## src/rtl/shift_frame_pkg.sv

```systemverilog
// Shared types and helpers for the serial-to-parallel frame controller.
package shift_frame_pkg;

  typedef enum logic [1:0] {
    IDLE   = 2'd0,
    SHIFT  = 2'd1,
    PARITY = 2'd2,
    HOLD   = 2'd3
  } state_e;

  // Bit-counter width; the count leaves SHIFT at WIDTH-1, so it never needs WIDTH.
  function automatic int cnt_w(input int width);
    return $clog2(width);
  endfunction

endpackage

```

## src/rtl/shift_frame_ctrl_if.sv

```systemverilog
// Serial input and parallel valid/ready output bundle of the frame controller.
interface shift_frame_ctrl_if #(
  parameter int WIDTH = 8
);

  logic             frame_start;
  logic             ser_valid;
  logic             ser_data;
  logic             out_ready;
  logic             out_valid;
  logic [WIDTH-1:0] out_data;
  logic             parity_err;
  logic             overrun;
  logic             frame_abort;
  logic             busy;

  // Front-end/consumer side.
  modport master (
    output frame_start, ser_valid, ser_data, out_ready,
    input  out_valid, out_data, parity_err, overrun, frame_abort, busy
  );

  // Controller side.
  modport slave (
    input  frame_start, ser_valid, ser_data, out_ready,
    output out_valid, out_data, parity_err, overrun, frame_abort, busy
  );

endinterface

```

## src/rtl/frame_shift_reg.sv

```systemverilog
// WIDTH-bit left-shift register, serial in at bit 0, synchronous clear.
module frame_shift_reg #(
  parameter int WIDTH = 8
) (
  input  logic             clk,
  input  logic             reset_n,
  input  logic             i_clear,
  input  logic             i_shift_en,
  input  logic             i_serial_in,
  output logic [WIDTH-1:0] o_data
);

  logic [WIDTH-1:0] r_data;

  // NOTE: sequential state uses non-blocking assignments so every flop samples pre-edge values.
  always_ff @(posedge clk) begin
    if (!reset_n) begin
      r_data <= '0;
    end else if (i_clear) begin
      r_data <= '0;
    end else if (i_shift_en) begin
      r_data <= {r_data[WIDTH-2:0], i_serial_in};
    end
  end

  assign o_data = r_data;

endmodule

```

## src/rtl/shift_frame_ctrl.sv

```systemverilog
// Frame controller: start detect, MSB-first shift of WIDTH bits, optional
// parity check, and a valid/ready hold stage with overrun/abort reporting.
module shift_frame_ctrl
  import shift_frame_pkg::*;
#(
  parameter int WIDTH      = 8,
  parameter bit PARITY_EN  = 1'b1,
  parameter bit ODD_PARITY = 1'b0
) (
  input  logic             clk,
  input  logic             reset_n,
  shift_frame_ctrl_if.slave bus
);

  localparam int CNT_W = cnt_w(WIDTH);

  state_e           r_state;
  state_e           w_next;
  logic [CNT_W-1:0] r_bit_cnt;
  logic             r_par_run;
  logic             r_parity_err;
  logic             r_overrun;
  logic             r_frame_abort;

  logic             w_start;
  logic             w_shift;
  logic             w_par_load;
  logic             w_overrun;
  logic             w_abort;
  logic             w_busy;
  logic             w_valid;
  logic             w_last_bit;
  logic             w_xfer;
  logic [WIDTH-1:0] w_shift_data;

  assign w_last_bit = (r_bit_cnt == CNT_W'(WIDTH - 1));
  assign w_xfer     = (r_state == HOLD) && bus.out_ready;

  always_ff @(posedge clk) begin
    if (!reset_n) begin
      r_state <= IDLE;
    end else begin
      r_state <= w_next;
    end
  end

  always_comb begin
    // NOTE: default first so every path assigns w_next and no latch is inferred.
    w_next = r_state;
    case (r_state)
      IDLE: begin
        if (bus.frame_start) w_next = SHIFT;
      end
      SHIFT: begin
        if (bus.frame_start) begin
          w_next = SHIFT;
        end else if (bus.ser_valid && w_last_bit) begin
          if (PARITY_EN) w_next = PARITY;
          else           w_next = HOLD;
        end
      end
      PARITY: begin
        if (bus.frame_start)    w_next = SHIFT;
        else if (bus.ser_valid) w_next = HOLD;
      end
      HOLD: begin
        if (bus.out_ready) w_next = bus.frame_start ? SHIFT : IDLE;
      end
      default: w_next = IDLE;
    endcase
  end

  // A frame_start accepted in a transfer cycle restarts cleanly and is not an overrun.
  always_comb begin
    w_start    = 1'b0;
    w_shift    = 1'b0;
    w_par_load = 1'b0;
    w_overrun  = 1'b0;
    w_abort    = 1'b0;
    w_busy     = 1'b0;
    w_valid    = 1'b0;
    case (r_state)
      IDLE: begin
        w_start = bus.frame_start;
      end
      SHIFT: begin
        w_busy = 1'b1;
        if (bus.frame_start) begin
          w_start = 1'b1;
          w_abort = 1'b1;
        end else begin
          w_shift = bus.ser_valid;
        end
      end
      PARITY: begin
        w_busy = 1'b1;
        if (bus.frame_start) begin
          w_start = 1'b1;
          w_abort = 1'b1;
        end else begin
          w_par_load = bus.ser_valid;
        end
      end
      HOLD: begin
        w_valid = 1'b1;
        if (bus.out_ready) begin
          w_start   = bus.frame_start;
          w_overrun = bus.ser_valid && !bus.frame_start;
        end else begin
          w_overrun = bus.ser_valid || bus.frame_start;
        end
      end
      default: ;
    endcase
  end

  always_ff @(posedge clk) begin
    if (!reset_n) begin
      r_bit_cnt     <= '0;
      r_par_run     <= 1'b0;
      r_parity_err  <= 1'b0;
      r_overrun     <= 1'b0;
      r_frame_abort <= 1'b0;
    end else begin
      r_overrun     <= w_overrun;
      r_frame_abort <= w_abort;
      if (w_start) begin
        r_bit_cnt <= '0;
        r_par_run <= 1'b0;
      end else if (w_shift) begin
        r_bit_cnt <= r_bit_cnt + CNT_W'(1);
        r_par_run <= r_par_run ^ bus.ser_data;
      end
      if (w_par_load) begin
        r_parity_err <= r_par_run ^ bus.ser_data ^ ODD_PARITY;
      end else if (w_xfer) begin
        r_parity_err <= 1'b0;
      end
    end
  end

  frame_shift_reg #(
    .WIDTH (WIDTH)
  ) u_shift_reg (
    .clk         (clk),
    .reset_n     (reset_n),
    .i_clear     (w_start),
    .i_shift_en  (w_shift),
    .i_serial_in (bus.ser_data),
    .o_data      (w_shift_data)
  );

  assign bus.out_valid   = w_valid;
  assign bus.busy        = w_busy;
  assign bus.out_data    = w_shift_data;
  assign bus.parity_err  = r_parity_err;
  assign bus.overrun     = r_overrun;
  assign bus.frame_abort = r_frame_abort;

endmodule

```

## src/flat_wrapper.sv

```systemverilog
// flat-port wrapper written by rule: the top's interface ports become plain ports
module shift_frame_ctrl_flat import shift_frame_pkg::*;
#(
  parameter int WIDTH      = 8,
  parameter bit PARITY_EN  = 1'b1,
  parameter bit ODD_PARITY = 1'b0
)
  (clk, reset_n, bus_frame_start, bus_ser_valid, bus_ser_data, bus_out_ready, bus_out_valid, bus_out_data, bus_parity_err, bus_overrun, bus_frame_abort, bus_busy);
  shift_frame_ctrl_if #(.WIDTH(WIDTH)) bus_i ();
  input  logic clk;
  input  logic reset_n;
  input wire logic [$bits(bus_i.frame_start)-1:0] bus_frame_start;
  input wire logic [$bits(bus_i.ser_valid)-1:0] bus_ser_valid;
  input wire logic [$bits(bus_i.ser_data)-1:0] bus_ser_data;
  input wire logic [$bits(bus_i.out_ready)-1:0] bus_out_ready;
  output wire logic [$bits(bus_i.out_valid)-1:0] bus_out_valid;
  output wire logic [$bits(bus_i.out_data)-1:0] bus_out_data;
  output wire logic [$bits(bus_i.parity_err)-1:0] bus_parity_err;
  output wire logic [$bits(bus_i.overrun)-1:0] bus_overrun;
  output wire logic [$bits(bus_i.frame_abort)-1:0] bus_frame_abort;
  output wire logic [$bits(bus_i.busy)-1:0] bus_busy;
  assign bus_i.frame_start = bus_frame_start;
  assign bus_i.ser_valid = bus_ser_valid;
  assign bus_i.ser_data = bus_ser_data;
  assign bus_i.out_ready = bus_out_ready;
  assign bus_out_valid = bus_i.out_valid;
  assign bus_out_data = bus_i.out_data;
  assign bus_parity_err = bus_i.parity_err;
  assign bus_overrun = bus_i.overrun;
  assign bus_frame_abort = bus_i.frame_abort;
  assign bus_busy = bus_i.busy;
  shift_frame_ctrl #(.WIDTH(WIDTH), .PARITY_EN(PARITY_EN), .ODD_PARITY(ODD_PARITY)) u_core (.clk(clk), .reset_n(reset_n), .bus(bus_i));
endmodule
```

## config.mk

```make
export PLATFORM = asap7
export DESIGN_NAME = shift_frame_ctrl_flat
export DESIGN_NICKNAME = d
export VERILOG_FILES = /design/src/rtl/shift_frame_pkg.sv /design/src/rtl/shift_frame_ctrl_if.sv /design/src/rtl/frame_shift_reg.sv /design/src/rtl/shift_frame_ctrl.sv /design/src/flat_wrapper.sv
export SDC_FILE = /design/constraint.sdc
export NUM_CORES = 1
export LEC_CHECK = 0
export ABC_AREA = 1
export CAP_MARGIN = 0
export CORE_UTILIZATION = 45
export CORNER = WC
export DETAILED_ROUTE_END_ITERATION = 10
export DONT_BUFFER_PORTS = 1
export PLACE_DENSITY = 0.68
export SLEW_MARGIN = 20
export SYNTH_ARGS = -nofsm -noshare
export SYNTH_HDL_FRONTEND = slang
export SYNTH_SLANG_ARGS = --single-unit
```

## constraint.sdc

```tcl
# times in ps, capacitances in fF
create_clock -name clk -period 490 [get_ports clk]
set_clock_uncertainty 5 [all_clocks]
set_input_delay 98 -clock clk [delete_from_list [all_inputs] [get_ports clk]]
set_output_delay 98 -clock clk [all_outputs]
set_load 3 [all_outputs]
```

## asap7_excerpts/config.mk

```make
# Excerpt of asap7/config.mk
# A value set with ?= is a default, which the design's own settings replace.
export DONT_USE_CELLS          = *x1p*_ASAP7* *xp*_ASAP7*
export DONT_USE_CELLS          += SDF* ICG*
export MIN_ROUTING_LAYER       ?= M2
export MIN_CLK_ROUTING_LAYER   ?= M4
export MAX_ROUTING_LAYER       ?= M7
```

## asap7_excerpts/tech.lef

```lef
# Excerpt of asap7/lef/asap7_tech_1x_201209.lef
LAYER M1
  TYPE ROUTING ;
  DIRECTION VERTICAL ;
  PITCH 0.036 ;
  WIDTH 0.018 ;
END M1
LAYER M2
  TYPE ROUTING ;
  DIRECTION HORIZONTAL ;
  WIDTH 0.018 ;
  PITCH 0.045 0.036 ;
END M2
LAYER M3
  TYPE ROUTING ;
  DIRECTION VERTICAL ;
  PITCH 0.036 ;
  WIDTH 0.018 ;
END M3
LAYER M4
  TYPE ROUTING ;
  DIRECTION HORIZONTAL ;
  PITCH 0.048 ;
  WIDTH 0.024 ;
END M4
LAYER M5
  TYPE ROUTING ;
  DIRECTION VERTICAL ;
  PITCH 0.048 ;
  WIDTH 0.024 ;
END M5
LAYER M6
  TYPE ROUTING ;
  DIRECTION HORIZONTAL ;
  PITCH 0.064 ;
  WIDTH 0.032 ;
END M6
LAYER M7
  TYPE ROUTING ;
  DIRECTION VERTICAL ;
  PITCH 0.064 ;
  WIDTH 0.032 ;
  TYPE ROUTING ;
  DIRECTION VERTICAL ;
END M7
# Excerpt of asap7/lef/asap7sc7p5t_28_R_1x_220121a.lef
SITE asap7sc7p5t
  CLASS CORE ;
  SIZE 0.054 BY 0.270 ;
END asap7sc7p5t
```

## asap7_excerpts/setRC.tcl

```tcl
# Excerpt of asap7/setRC.tcl
# kohm/um and fF/um, for estimates until the routed wires are extracted.
set_layer_rc -layer M2 -resistance 4.62311E-02 -capacitance 1.84542E-01
set_layer_rc -layer M3 -resistance 3.63251E-02 -capacitance 1.53955E-01
set_layer_rc -layer M4 -resistance 2.03083E-02 -capacitance 1.89434E-01
set_layer_rc -layer M5 -resistance 1.93005E-02 -capacitance 1.71593E-01
set_layer_rc -layer M6 -resistance 1.18619E-02 -capacitance 1.76146E-01
set_layer_rc -layer M7 -resistance 1.25311E-02 -capacitance 1.47030E-01
set_wire_rc -signal -resistance 3.23151E-02 -capacitance 1.73323E-01
set_wire_rc -clock -resistance 5.13971E-02 -capacitance 1.44549E-01
```

## asap7_excerpts/cells.lib

```liberty
/* Parts of the Liberty data used for synthesis and timing (excerpt, values as in the source).
   Cells: for some kinds of gate, the type with the most total area after synthesis (run 1). Some
   cells of the worst setup path after layout (run 1) are included. Some of that path's arcs have
   their delay table, with only the index points near the path's slews and loads. The other tables
   are samples, cut to their first index points. All files have the units and conditions of the
   first. Other cells, attributes and tables are omitted. */
/* asap7/lib/NLDM/asap7sc7p5t_AO_RVT_SS_nldm_211120.lib.gz */
library (asap7sc7p5t_AO_RVT_SS_nldm_211120) {
  delay_model : table_lookup;
  capacitive_load_unit (1,ff);
  leakage_power_unit : "1pW";
  time_unit : "1ps";
  voltage_unit : "1V";
  nom_temperature : 100;
  nom_voltage : 0.63;
  operating_conditions (PVT_0P63V_100C) {
    process : 1;
    temperature : 100;
    voltage : 0.63;
  }
  cell (AOI21x1_ASAP7_75t_R) {
    area : 0.11664;
    leakage_power () {
      value : 1808.77;
    }
    pin (Y) {
      direction : output;
      function : "(!A1 * !B) + (!A2 * !B)";
    }
    pin (A1) {
      direction : input;
      capacitance : 1.02945;
    }
    pin (A2) {
      direction : input;
      capacitance : 0.885352;
    }
    pin (B) {
      direction : input;
      capacitance : 1.06635;
    }
  }
}
/* asap7/lib/NLDM/asap7sc7p5t_INVBUF_RVT_SS_nldm_220122.lib.gz */
library (asap7sc7p5t_INVBUF_RVT_SS_nldm_211120) {
  lu_table_template (delay_template_7x7_x1) {
    variable_1 : input_net_transition;
    variable_2 : total_output_net_capacitance;
  }
  cell (INVx1_ASAP7_75t_R) {
    area : 0.04374;
    pin (Y) {
      direction : output;
      function : "!A";
      timing () {
        related_pin : "A";
        timing_sense : negative_unate;
        timing_type : combinational;
        cell_fall (delay_template_7x7_x1) {
          index_1 ("80, 160, 320");
          index_2 ("1.44, 2.88");
          values ( \
            "32.2549, 44.0278", \
            "43.8698, 60.0924", \
            "59.4999, 82.2933" \
          );
        }
      }
    }
    pin (A) {
      direction : input;
      capacitance : 0.578766;
    }
  }
}
/* asap7/lib/NLDM/asap7sc7p5t_SEQ_RVT_SS_nldm_220123.lib */
library (asap7sc7p5t_SEQ_RVT_SS_nldm_220123) {
  lu_table_template (delay_template_7x7) {
    variable_1 : input_net_transition;
    variable_2 : total_output_net_capacitance;
  }
  power_lut_template (passive_power_template_7x1) {
    variable_1 : input_transition_time;
  }
  cell (DFFHQNx1_ASAP7_75t_R) {
    area : 0.2916;
    leakage_power () {
      value : 3148.24;
    }
    pin (QN) {
      direction : output;
      function : "IQN";
      timing () {
        related_pin : "CLK";
        timing_sense : non_unate;
        timing_type : rising_edge;
        cell_rise (delay_template_7x7) {
          index_1 ("20, 40, 80, 160");
          index_2 ("5.76, 11.52");
          values ( \
            "115.641, 153.635", \
            "122.435, 160.434", \
            "132.8, 170.79", \
            "147.51, 185.513" \
          );
        }
      }
    }
    pin (CLK) {
      direction : input;
      capacitance : 0.446638;
      internal_power () {
        when : "(!D * !QN)";
        fall_power (passive_power_template_7x1) {
          index_1 ("5, 10");
          values ( \
            "0.451302, 0.449199" \
          );
        }
      }
    }
    pin (D) {
      direction : input;
      capacitance : 0.524726;
    }
    ff (IQN,IQNN) {
      clocked_on : "CLK";
      next_state : "!D";
    }
  }
}
/* asap7/lib/NLDM/asap7sc7p5t_SIMPLE_RVT_SS_nldm_211120.lib.gz */
library (asap7sc7p5t_SIMPLE_RVT_SS_nldm_211120) {
  lu_table_template (delay_template_7x7_x1) {
    variable_1 : input_net_transition;
    variable_2 : total_output_net_capacitance;
  }
  power_lut_template (power_template_7x7_x1) {
    variable_1 : input_transition_time;
    variable_2 : total_output_net_capacitance;
  }
  cell (NAND2x1_ASAP7_75t_R) {
    area : 0.08748;
    leakage_power () {
      value : 1019.9;
    }
    pin (Y) {
      direction : output;
      function : "(!A) + (!B)";
      timing () {
        related_pin : "B";
        timing_sense : negative_unate;
        timing_type : combinational;
        cell_rise (delay_template_7x7_x1) {
          index_1 ("40, 80");
          index_2 ("2.88, 5.76");
          values ( \
            "39.2225, 57.8283", \
            "52.6255, 72.7843" \
          );
        }
      }
      internal_power () {
        related_pin : "B";
        rise_power (power_template_7x7_x1) {
          index_1 ("5, 10");
          index_2 ("0.72, 1.44, 2.88");
          values ( \
            "0.154834, 0.159677, 0.1632", \
            "0.148475, 0.154539, 0.158739" \
          );
        }
      }
    }
    pin (A) {
      direction : input;
      capacitance : 0.924899;
    }
    pin (B) {
      direction : input;
      capacitance : 0.924444;
    }
  }
  cell (NAND2x2_ASAP7_75t_R) {
    area : 0.1458;
    pin (Y) {
      direction : output;
      function : "(!A) + (!B)";
      timing () {
        related_pin : "A";
        timing_sense : negative_unate;
        timing_type : combinational;
        cell_fall (delay_template_7x7_x1) {
          index_1 ("20, 40, 80, 160");
          index_2 ("2.88, 5.76");
          values ( \
            "17.9546, 24.353", \
            "22.2711, 29.5477", \
            "28.4405, 37.457", \
            "36.2858, 48.2691" \
          );
        }
      }
    }
    pin (A) {
      direction : input;
      capacitance : 1.79122;
    }
    pin (B) {
      direction : input;
      capacitance : 1.91095;
    }
  }
}
```

* The excerpt's cells in the synthesized netlist (run 1)
** Instances and area
- DFFHQNx1 :: count 17, area of all instances 4.957 µm²
- NAND2x1 :: count 33, area of all instances 2.887 µm²
- AOI21x1 :: count 15, area of all instances 1.750 µm²
- INVx1 :: count 18, area of all instances 0.787 µm²
- NAND2x2 :: count 2, area of all instances 0.292 µm²
- other types (21) :: count 39, area of all instances 4.534 µm²
- total :: count 124, area of all instances 15.207 µm²

* Worst setup path after layout (run 1), arc by arc
Loads are pin plus wire capacitance. Wire resistance can move a delay away from a plain table lookup.
** Launch
- Path kind :: reg-to-output
- Launch clock arrival :: 66.3 ps
** Arc by arc
- DFFHQNx1 :: arc CLK->QN, transitions rise->rise, wire delay to the input 0.0 ps, slew at the input 49.3 ps, fanout 8, output load 10.33 fF, cell delay 154.4 ps, output arrival 220.8 ps
- INVx1 :: arc A->Y, transitions rise->fall, wire delay to the input 1.1 ps, slew at the input 166.5 ps, fanout 2, output load 1.98 fF, cell delay 50.6 ps, output arrival 272.4 ps
- NAND2x1 :: arc B->Y, transitions fall->rise, wire delay to the input 0.1 ps, slew at the input 57.9 ps, fanout 2, output load 2.92 fF, cell delay 45.4 ps, output arrival 318.0 ps
- NAND2x2 :: arc A->Y, transitions rise->fall, wire delay to the input 0.2 ps, slew at the input 69.7 ps, fanout 2, output load 3.89 fF, cell delay 29.7 ps, output arrival 348.0 ps
** At the end point
- Arrival :: 348.3 ps
- Data required time :: 387.0 ps
- Setup slack :: 38.7 ps

==> impl_summary.log, run 1 <==
[metrics] cells taking the most area after synthesis: DFFHQNx1_ASAP7_75t_R (33%), NAND2x1_ASAP7_75t_R (19%), AOI21x1_ASAP7_75t_R (12%), NOR2x1_ASAP7_75t_R (6.3%), INVx1_ASAP7_75t_R (5.2%)
[metrics] CP max FO: 8
[metrics] startpoint of the most critical setup path: u_core.r_state[0]
[metrics] relative slew slack: between 40 and 50%
[metrics] setup_tns: 0 ps
[metrics] Max IR drop VDD: 0.002704 V
[metrics] number of vias in the routed layout: 895
[metrics] count of port buffers added during placement: 0
[metrics] worst min path class: in -> reg
[metrics] count of antenna-violating nets left after detailed routing: 0
[metrics] leakage power summed over all cells: 163.0 nW
[metrics] Antenna Cells: 0
[metrics] total of endpoints with negative setup slack in the final report: 0
[metrics] final non-filler cell total: about 160
[metrics] worst reg2reg startpoint: u_core.r_state[0]
[metrics] M3 routed WL: around 93 um
[metrics] number of hold buffers added after cts: 0
[metrics] area of the core: 32.76 um^2
[metrics] pin count of the biggest net entering global routing: 13
[metrics] total congestion overflow after global routing: 0
[metrics] DRT M2 WL: roughly 83 um
[metrics] I/O pin count: 19
[metrics] kind of capture point of the worst setup path: primary output
[metrics] f_max: 2216 MHz
[metrics] wire length of the first global-routing pass: 345 um
[metrics] post-CTS setup-driven buffer insertion count: 0
[metrics] Max Root-Sink Buffers: 2
[metrics] aggregate global-route resource usage: under 10%
[metrics] most area-hungry cell type in the Yosys netlist: DFFHQNx1_ASAP7_75t_R
[metrics] FP Rows: 21
[metrics] Critical Path AT: ~350 ps
[metrics] clock tree from TritonCTS: done
[metrics] clock insertion delay at the later pin of the skew report: between 60 and 70 ps
[metrics] die span in y: roughly 7.8 um
[metrics] die area: between 60 and 70 um^2
[metrics] Placed Cells incl. Taps: 160
[metrics] DRC marker count from the first detailed-route iteration: 17
[metrics] power density over the cells: around 4000 nW/um^2
[metrics] pins over their slew limit: 0
[metrics] ratio of cells with drive above 1 in the final layout: 13.93%
[metrics] number of distinct library cells after synthesis: 26
[metrics] synthesized net count: 130
[metrics] crit path time final: roughly 450 ps
[metrics] number of CTS-inserted buffers: 3
[metrics] clock transition time at the flip-flop clock pins of the worst setup and hold paths: around 50 ps
[metrics] DRC viols: 0
[metrics] iteration count of the initial detailed-routing pass: 2
[metrics] final period utilization: 92.09%
[metrics] Yosys warning total: 1
[metrics] Die W: 7.813 um
[metrics] transition time at the pin with the least slew margin: 166.5 ps
[metrics] Resized cells post-CTS: 0
[metrics] HPWL Detailed: roughly 160 um
[metrics] outcome: finished clean
[metrics] syn_area_per_cell: ~0.12 um^2
[metrics] Routability Congestion: 0.4900
[metrics] clk sinks: 17
[metrics] via count of the first global-routing pass: 796
[metrics] Fin. Hold Viols: 0
[metrics] startpoint of the most critical hold path: reset_n
[metrics] routed wirelength normalized by instance count: between 1 and 1.5 um
[metrics] Post-layout nets: between 100 and 150
[metrics] Required @ worst endpoint: approximately 390 ps
[metrics] routed length on M4: approximately 22 um
[metrics] setup repair after global routing missed its margin: no
[metrics] Synth top area share: between 30% and 40%
[metrics] max_cap viols: 0
[metrics] FF+latch count, synth: 17
[metrics] kind of critical path: reg -> out
[metrics] CP Launch Type: register
[metrics] htree depth: 1
[metrics] final wirelength: roughly 210 um
[metrics] Area Overhead vs Synth: 4.218%
[metrics] DR vias/cell: about 5.5
[metrics] cell area after synthesis: about 15 um^2
[metrics] starting density of the core: 46.42%
[metrics] cell chosen for the clock root: BUFx2_ASAP7_75t_R
[metrics] share of synthesized area occupied by flip-flops and latches: between 30% and 40%
[metrics] synthesized netlist cell count: about 120
-- metal layers --
metal,global-route usage (%),share of wire (%),up-vias
M7,0,0,-
M1,-,-,370
M2,10.31,39,462
M5,2.594,7.0,0
M6,0,0,0
M3,8.191,43,50
M4,1.806,10,13
-- synth_stat cells --
master	count
NAND2x1_ASAP7_75t_R	33
BUFx6f_ASAP7_75t_R	2
BUFx12f_ASAP7_75t_R	2
AND3x1_ASAP7_75t_R	3
AO21x1_ASAP7_75t_R	3
NOR3x2_ASAP7_75t_R	1
AOI21x1_ASAP7_75t_R	15
XNOR2x2_ASAP7_75t_R	1
DFFHQNx1_ASAP7_75t_R	17
BUFx2_ASAP7_75t_R	1
AND2x2_ASAP7_75t_R	1
OA211x2_ASAP7_75t_R	1
NOR3x1_ASAP7_75t_R	2
NAND3x1_ASAP7_75t_R	1
OR3x1_ASAP7_75t_R	1
INVx1_ASAP7_75t_R	18
OA21x2_ASAP7_75t_R	1
INVx2_ASAP7_75t_R	2
AND2x4_ASAP7_75t_R	1
NOR2x1_ASAP7_75t_R	11
BUFx4f_ASAP7_75t_R	1
NAND2x2_ASAP7_75t_R	2
INVx4_ASAP7_75t_R	1
OAI21x1_ASAP7_75t_R	1
AO21x2_ASAP7_75t_R	1
NOR2x2_ASAP7_75t_R	1
-- path summary, 6_finish.rpt --
check,cells after the start,end,slack (ps)
setup / recovery,3,bus_busy,39
hold / removal,1,u_core.bus.frame_abort,18
setup reg to reg,4,u_core.r_bit_cnt[1],118
hold reg to reg,2,u_core.bus.parity_err,96
-- power by group --
| part | total (W) | internal, W | switching, W | leakage [nW] |
|---|---|---|---|---|
| clock network | 0.0000222 | 0.0000116 | 0.0000106 | 7.07 |
| logic | 0.00000763 | 0.00000237 | 0.00000515 | 113 |
| registers | 0.0000338 | 0.0000327 | 0.00000108 | 43.3 |
| total | 0.0000637 | 0.0000467 | 0.0000168 | 163 |
-- worst max-delay path, cell delays in order, from the launching register on --
cell and delay [ps]:
DFFHQNx1_ASAP7_75t_R 154, INVx1_ASAP7_75t_R 51, NAND2x1_ASAP7_75t_R 45, NAND2x2_ASAP7_75t_R 30
-- kinds of logic (layout without fill, tap and decap cells) --
family	after synthesis	in the layout	share of synthesized area [%]
compound gates	22	22	16.11
xor+xnor	1	1	1.055
buf+inv	27	25	13.14
flops	17	17	32.60
simple gates	57	57	37.10
-- cell usage in the layout (no fill, tap or decap) --
| cell | netlist | routed |
|---|---|---|
| NAND2x1_ASAP7_75t_R | 33 | 33 |
| INVx1_ASAP7_75t_R | 18 | 18 |
| DFFHQNx1_ASAP7_75t_R | 17 | 17 |
| AOI21x1_ASAP7_75t_R | 15 | 15 |
| NOR2x1_ASAP7_75t_R | 11 | 11 |
| AO21x1_ASAP7_75t_R | 3 | 3 |
| AND3x1_ASAP7_75t_R | 3 | 3 |
| BUFx2_ASAP7_75t_R | 1 | 3 |
| INVx2_ASAP7_75t_R | 2 | 2 |
| NAND2x2_ASAP7_75t_R | 2 | 2 |
| NOR3x1_ASAP7_75t_R | 2 | 2 |
| INVx4_ASAP7_75t_R | 1 | 1 |
| NOR2x2_ASAP7_75t_R | 1 | 1 |
| AND2x4_ASAP7_75t_R | 1 | 1 |
| NOR3x2_ASAP7_75t_R | 1 | 1 |
| AO21x2_ASAP7_75t_R | 1 | 1 |
| XNOR2x2_ASAP7_75t_R | 1 | 1 |
| AND2x2_ASAP7_75t_R | 1 | 1 |
| OR3x1_ASAP7_75t_R | 1 | 1 |
| OA21x2_ASAP7_75t_R | 1 | 1 |
| OA211x2_ASAP7_75t_R | 1 | 1 |
| OAI21x1_ASAP7_75t_R | 1 | 1 |
| NAND3x1_ASAP7_75t_R | 1 | 1 |
| BUFx10_ASAP7_75t_R | 0 | 1 |
-- cell type report --
type,count,area [um^2]
fillers,181,16.91
multi-input cells,80,8.252
flip-flops and latches,17,4.957
well taps,42,1.225
inverters,21,0.9914
clock buffers,4,0.4228
-- state kept, by name, summed over array words and instances, names as in the netlist --
register                   flops
u_core.r_bit_cnt               3
u_core.bus.frame_abort         1
u_core.bus.overrun             1
u_core.bus.parity_err          1
u_core.r_state                 2
u_core.r_par_run               1
u_core.u_shift_reg.o_data      8
-- per-stage QoR --
step	hold slack, ps	util, %	total power [W]	setup WS (ps)	instance area (um^2)
final	18.46	48.38	0.00006369	38.74	15.85
after global routing	16.33	48.38	0.00006528	23.90	15.85
after CTS	17.55	48.38	0.00006406	37.04	15.85
after detailed placement	96.96	47.09	0.00004293	119.9	15.43
after global placement	95.85	47.09	0.00004280	124.8	15.43
after floorplan	90.93	-	0.00004440	169.9	15.21
No activity file was read; power rests on OpenSTA's default activity.
==> run 2, diff against run 1 <==
--- a/config.mk
+++ b/config.mk
@@ -11,7 +11,9 @@
 export CORNER = WC
 export DETAILED_ROUTE_END_ITERATION = 10
 export DONT_BUFFER_PORTS = 1
+export GPL_TIMING_DRIVEN = 0
 export PLACE_DENSITY = 0.68
+export SETUP_SLACK_MARGIN = 5.0
 export SLEW_MARGIN = 20
 export SYNTH_ARGS = -nofsm -noshare
 export SYNTH_HDL_FRONTEND = slang
==> run 2 against run 1 <==
Critical path depth stayed put. Via count fell by 1.2%. Core utilization grew 3.1 points. First-iteration DRC count is 65% lower. Sequential power down 1%. Register-to-register slack gained 28 ps. Sequential share of layout area is 1.9 points lower. Cell count is 3.7% higher. Non-clock buffer count grew 6. Design area grew 6.3%.
==> impl_summary.log, run 2 (synthesis gave the netlist of run 1 again) <==
[metrics] starting density of the core: 46.42% (unchanged)
[metrics] FP Rows: 21 (unchanged)
[metrics] post-CTS setup-driven buffer insertion count: 0 (unchanged)
[metrics] most common cell after layout, fill and taps aside: NAND2x1_ASAP7_75t_R
[metrics] htree depth: 1 (unchanged)
[metrics] Antenna Cells: 0 (unchanged)
[metrics] crit path time final: 407.9 ps (-43.36 ps)
[metrics] wire length of the first global-routing pass: 378 um (+9.6%)
[metrics] final period utilization: 83.24% (-8.8 points)
[metrics] leakage power summed over all cells: 188.3 nW (+16%)
[metrics] Max Root-Sink Buffers: 2 (unchanged)
[metrics] total power of the final layout: 0.00006541 W (+2.7%)
[metrics] number of vias in the routed layout: 884 (-1.2%)
[metrics] CP max FO: 5 (-3)
[metrics] cell with the biggest individual delay on the critical path: DFFHQNx1_ASAP7_75t_R
[metrics] routed length on M4: 17 um (-23%)
[metrics] Area Overhead vs Synth: 10.83%
[metrics] setup repair after global routing missed its margin: no
[metrics] largest stage delay on the critical path: 131 ps (-23 ps)
[metrics] setup_tns: 0 ps (unchanged)
[metrics] clk sinks: 17 (unchanged)
[metrics] Final Instance Area: 16.85 um^2 (+6.3%)
[metrics] Required @ worst endpoint: 387 ps (about the same)
[metrics] DRC viols: 0 (unchanged)
[metrics] Resized cells post-CTS: 0 (unchanged)
[metrics] total congestion overflow after global routing: 0 (unchanged)
[metrics] Die W: 7.813 um (unchanged)
[metrics] ratio of cells with drive above 1 in the final layout: 17.97% (+4.0 points)
[metrics] max_cap viols: 0 (unchanged)
[metrics] DRC marker count from the first detailed-route iteration: 6 (-11)
[metrics] leading cell types in the layout, fill and taps excluded: NAND2x1_ASAP7_75t_R (33), INVx1_ASAP7_75t_R (18), DFFHQNx1_ASAP7_75t_R (17)
[metrics] I/O pin count: 19 (unchanged)
[metrics] power density over the cells: 3881 nW/um^2 (-3.4%)
[metrics] Min-Delay Path Depth: 1 (unchanged)
[metrics] final non-filler cell total: 170 (+3.7%)
[metrics] DRT M2 WL: 85 um (+2.4%)
[metrics] Placed Cells incl. Taps: 166 (+3.8%)
[metrics] outcome: finished clean
[metrics] relative slew slack: 63.70% (+16 points)
[metrics] clock transition time at the flip-flop clock pins of the worst setup and hold paths: 47 ps (-3 ps)
[metrics] clock tree from TritonCTS: done
[metrics] aggregate global-route resource usage: 4.820% (+0.21 points)
[metrics] transition time at the pin with the least slew margin: 116.1 ps (-50.37 ps)
[metrics] pin count of the biggest net entering global routing: 11 (-2)
[metrics] count of port buffers added during placement: 0 (unchanged)
[metrics] HPWL Detailed: 169.8 um (+3.0%)
[metrics] area of the core: 32.76 um^2 (unchanged)
[metrics] post-detailed-placement cell area: 16.43 um^2 (+6.5%)
[metrics] worst min path class: in -> reg
[metrics] Post-layout nets: 135 (+4.7%)
[metrics] pins over their slew limit: 0 (unchanged)
[metrics] Max IR drop VDD: 0.002421 V (-10%)
[metrics] Routability Congestion: 0.4771 (-2.6%)
[metrics] f_max: 2452 MHz (+11%)
[metrics] routed wirelength normalized by instance count: 1.235 um (-5.3%)
[metrics] Fin. Hold Viols: 0 (unchanged)
[metrics] r2r setup slk: 146 ps (+28 ps)
[metrics] Critical Path AT: 305 ps (-43 ps)
[metrics] die span in y: 7.813 um (unchanged)
[metrics] cell chosen for the clock root: BUFx2_ASAP7_75t_R
[metrics] die area: 61.04 um^2 (unchanged)
[metrics] final wirelength: 210 um (-1.9%)
[metrics] count of antenna-violating nets left after detailed routing: 0 (unchanged)
[metrics] kind of capture point of the worst setup path: primary output
[metrics] total of endpoints with negative setup slack in the final report: 0 (unchanged)
[metrics] crit-path cells: INVx4, NAND2x1, NAND2x2
[metrics] max FFs per register: 8 (unchanged)
[metrics] iteration count of the initial detailed-routing pass: 2 (unchanged)
[metrics] number of CTS-inserted buffers: 3 (unchanged)
[metrics] kind of critical path: reg -> out
[metrics] DR vias/cell: 5.200 (-4.7%)
[metrics] CP Launch Type: register
[metrics] via count of the first global-routing pass: 909 (+14%)
[metrics] M3 routed WL: 96 um (+3.2%)
[metrics] FF-to-FF path depth: 6 (+2)
[metrics] clock insertion delay at the later pin of the skew report: 65 ps (about the same)
[metrics] fill cell total of the finished layout: 185 (+2.2%)
[metrics] number of hold buffers added after cts: 0 (unchanged)
[run 2: cell count changes in the layout (fill, tap and decap cells not counted), sizes merged]
cell | previous run | this run
BUF | 4 | 10
[run 2: final timing paths]
check	end	startpoint
setup / recovery	bus_busy	u_core.r_state[1]
hold / removal	u_core.bus.frame_abort	reset_n
setup reg to reg	u_core.u_shift_reg.o_data[1]	u_core.r_state[1]
hold reg to reg	u_core.bus.parity_err	u_core.bus.parity_err
[run 2: cell type report]
| type | count | area [um^2] | area share [%] |
|---|---|---|---|
| multi-input combinational | 80 | 8.252 | 48.96 |
| sequential | 17 | 4.957 | 29.41 |
| inverter | 21 | 0.9914 | 5.882 |
| clock buffer | 4 | 0.4228 | 2.509 |
| buffer | 6 | 1.006 | 5.969 |
| tap | 42 | 1.225 | 7.266 |
[run 2: per-stage QoR]
step	utilization [%]	hold slack (ps)	worst slack (ps)
2_1_floorplan	-	90.93	169.9
3_3_place_gp	50.16	94.49	152.1
3_5_place_dp	50.16	95.80	150.5
4_1_cts	51.45	18.51	79.42
5_1_grt	51.45	14.84	68.92
6_report	51.45	20.07	82.10
[run 2: worst max-delay path, delay by kind of cell (launching register included)]
| kind | cells | cell delay, ps |
|---|---|---|
| buffers and inverters | 1 | 38 |
| DFF | 1 | 131 |
| and+or+nand+nor | 2 | 69 |
[run 2: metal layers]
metal	global-route usage, %	up-vias	part of all wire, %
M2	10.38	462	40
M7	0	-	0
M3	9.208	28	46
M1	-	383	-
M5	1.945	0	4.8
M4	2.222	11	8.1
M6	0	0	0
[run 2: report_power, final]
group	leakage [nW]	internal (W)	switching [W]	total, W
clock	7.07	0.0000116	0.0000101	0.0000217
combinational	138	0.00000397	0.00000629	0.0000104
sequential	43.3	0.0000327	0.000000519	0.0000333
total	188	0.0000483	0.0000169	0.0000654
==> run 3, diff against run 2 <==
==> constraint.sdc (replaced) <==
# times in ps, capacitances in fF
create_clock -name clk -period 386 [get_ports clk]
set_clock_uncertainty 5 [all_clocks]
set_input_delay 77.2 -clock clk [delete_from_list [all_inputs] [get_ports clk]]
set_output_delay 77.2 -clock clk [all_outputs]
set_load 3 [all_outputs]
==> run 3 against run 2 <==
Clock power is 27% higher. Die area stayed put. Critical path depth stayed put. Critical endpoint unchanged. Global-route usage stayed put. Sequential power is 26% higher. Routed wire length stayed put. Total power is 27% higher. Hold slack worse by 12 ps. Design area is 0.87% higher. Largest power group unchanged.
==> impl_summary.log, run 3 (synthesis gave the netlist of run 1 again) <==
[metrics] I/O pin count: 19 (unchanged)
[metrics] M4 capacity usage during global routing: 2.153% (-0.069 points)
[metrics] total congestion overflow after global routing: 0 (unchanged)
[metrics] htree depth: 1 (unchanged)
[metrics] Routability Congestion: 0.4771 (unchanged)
[metrics] DR vias/cell: 5.157 (-0.83%)
[metrics] ratio of cells with drive above 1 in the final layout: 20.77% (+2.8 points)
[metrics] crit path time final: 367.6 ps
[metrics] pins over their slew limit: 0 (unchanged)
[metrics] count of antenna-violating nets left after detailed routing: 0 (unchanged)
[metrics] setup repair after global routing missed its margin: no
[metrics] setup_tns: 0 ps (unchanged)
[metrics] total net switching power: 0.00002158 W (+27%)
[metrics] total of endpoints with negative setup slack in the final report: 0 (unchanged)
[metrics] pin count of the biggest net entering global routing: 11 (unchanged)
[metrics] DRC marker count from the first detailed-route iteration: 6 (unchanged)
[metrics] final period utilization: a little over nine tenths
[metrics] kind of critical path: reg -> out
[metrics] Placed Cells incl. Taps: 166 (unchanged)
[metrics] FP Rows: 21 (unchanged)
[metrics] leakage power summed over all cells: 190.6 nW (+1.2%)
[metrics] wire length of the first global-routing pass: 379 um (+0.26%)
[metrics] switching part of the total: 25.92% (+0.035 points)
[metrics] GR Util M3: 9.208% (unchanged)
[metrics] largest stage delay on the critical path: 122 ps (-9 ps)
[metrics] Critical Path AT: 285 ps (-19 ps)
[metrics] Max Root-Sink Buffers: 2 (unchanged)
[metrics] f_max: 2720 MHz
[metrics] clk sinks: 17 (unchanged)
[metrics] aggregate global-route resource usage: 4.820% (unchanged)
[metrics] via count of the first global-routing pass: 915 (+0.66%)
[metrics] CP max FO: 5 (unchanged)
[metrics] routed wirelength normalized by instance count: 1.221 um (-1.2%)
[metrics] Post-layout nets: 137 (+1.5%)
[metrics] most common cell after layout, fill and taps aside: NAND2x1_ASAP7_75t_R
[metrics] DRC viols: 0 (unchanged)
[metrics] Fin. Hold Viols: 0 (unchanged)
[metrics] Die W: 7.813 um (unchanged)
[metrics] iteration count of the initial detailed-routing pass: 2 (unchanged)
[metrics] Required @ worst endpoint: 304 ps (-83 ps)
[metrics] area of the core: 32.76 um^2 (unchanged)
[metrics] clock insertion delay at the later pin of the skew report: 65 ps (about the same)
[metrics] Antenna Cells: 0 (unchanged)
[metrics] most used routing layer in global routing: M2
[metrics] transition time at the pin with the least slew margin: 83.28 ps (-32.87 ps)
[metrics] buffers plus inverters on the worst setup path: 1 (unchanged)
[metrics] Max IR drop VDD: 0.003074 V (+27%)
[metrics] power density over the cells: 4897 nW/um^2 (+26%)
[metrics] max_cap viols: 0 (unchanged)
[metrics] multi-input gate area in the final layout: 8.252 um^2 (unchanged)
[metrics] GRT M2 Usage: 10.38% (unchanged)
[metrics] final non-filler cell total: 172 (+1.2%)
[metrics] CP Launch Type: register
[metrics] outcome: finished clean
[metrics] cell chosen for the clock root: BUFx2_ASAP7_75t_R
[metrics] proportion of power drawn by flip-flops and latches: 50.6% (-0.3 points)
[metrics] clock network fraction of total power: 33.2% (about the same)
[metrics] HPWL Detailed: 169.8 um (unchanged)
[metrics] relative slew slack: 73.97% (+10 points)
[metrics] die area: 61.04 um^2 (unchanged)
[metrics] cell with the biggest individual delay on the critical path: DFFHQNx2_ASAP7_75t_R
[metrics] Area Overhead vs Synth: 11.79%
[metrics] die span in y: 7.813 um (unchanged)
[metrics] area taken by flip-flops and latches: 4.972 um^2 (+0.29%)
[metrics] number of vias in the routed layout: 887 (+0.34%)
[metrics] internal power of the cells: 0.00006148 W (+27%)
[metrics] number of CTS-inserted buffers: 3 (unchanged)
[metrics] clock transition time at the flip-flop clock pins of the worst setup and hold paths: 47 ps (about the same)
[metrics] clock tree from TritonCTS: done
[metrics] count of port buffers added during placement: 0 (unchanged)
[metrics] max FFs per register: 8 (unchanged)
[metrics] starting density of the core: 46.42% (unchanged)
[metrics] final wirelength: 210 um (unchanged)
[metrics] leading cell types in the layout, fill and taps excluded: NAND2x1_ASAP7_75t_R (33), INVx1_ASAP7_75t_R (17), DFFHQNx1_ASAP7_75t_R (16)
[metrics] kind of capture point of the worst setup path: primary output
[metrics] crit-path cells: INVx4, NAND2x1, NAND2x2
[metrics] worst min path class: in -> reg
[metrics] Top delay family on crit path: flip-flops
[metrics] fill cell total of the finished layout: 186 (+0.54%)
[metrics] power share of the combinational group: 16.2% (+0.3 points)
-- run 3: layout make-up --
class	count	area share [%]
timing repair buffer	2	0.8576
multi-input combinational	80	48.54
inverter	21	5.918
tap	42	7.204
sequential	17	29.25
clock buffer	4	2.487
buffer	6	5.746
-- run 3: final timing paths --
kind	from	endpoint	slack, ps	cells past startpoint
worst max-delay path	u_core.r_state[1]	bus_busy	18	3
worst min-delay path	bus_ser_data	u_core.u_shift_reg.o_data[0]	8	2
worst max register to register	u_core.r_state[1]	u_core.u_shift_reg.o_data[1]	39	6
worst min register to register	u_core.bus.parity_err	u_core.bus.parity_err	96	2
-- run 3: power by group through the flow --
| stage | logic [W] | clock network [W] | registers [W] |
|---|---|---|---|
| 2_1_floorplan | 0.0000123 | 0 | 0.0000440 |
| 3_3_place_gp | 0.0000132 | 0 | 0.0000440 |
| 3_5_place_dp | 0.0000133 | 0 | 0.0000440 |
| 4_1_cts | 0.0000134 | 0.0000285 | 0.0000423 |
| 5_1_grt | 0.0000142 | 0.0000299 | 0.0000421 |
| 6_report | 0.0000135 | 0.0000276 | 0.0000421 |
-- run 3: what timing repair did --
action | in CTS | in global routing
endpoints found under the hold margin | 1 | 0
pin swaps | 0 | 2
setup buffers | 0 | 1
gates cloned | 0 | 0
hold buffers | 1 | 0
gates resized for setup | 1 | 2
endpoints found under the setup margin | 1 | 1
-- run 3: worst register-to-register path, stage delays in order (launching register included) --
cell and delay (ps):
DFFHQNx2_ASAP7_75t_R 122, BUFx2_ASAP7_75t_R 51, NOR3x2_ASAP7_75t_R 22, INVx2_ASAP7_75t_R 16, AO21x2_ASAP7_75t_R 51, BUFx12f_ASAP7_75t_R 39
AOI21x1_ASAP7_75t_R 20
-- run 3: routing by layer --
metal / vias up / wire length, um / part of all wire (%)
M7: - / 0 / 0
M6: 0 / 0 / 0
M5: 0 / 10 / 4.8
M4: 11 / 19 / 9.0
M3: 35 / 96 / 46
M2: 455 / 84 / 40
M1: 386 / - / -
-- run 3: through the flow --
stage	util, %	hold slack (ps)	setup slack, ps	instance area [um^2]	total power (W)
2_1_floorplan	-	77.15	65.90	15.21	0.00005631
3_3_place_gp	50.16	78.13	48.14	16.43	0.00005720
3_5_place_dp	50.16	78.03	46.48	16.43	0.00005728
4_1_cts	51.71	7.252	6.558	16.94	0.00008415
5_1_grt	51.89	4.685	5.665	17.00	0.00008616
6_report	51.89	8.290	18.35	17.00	0.00008325
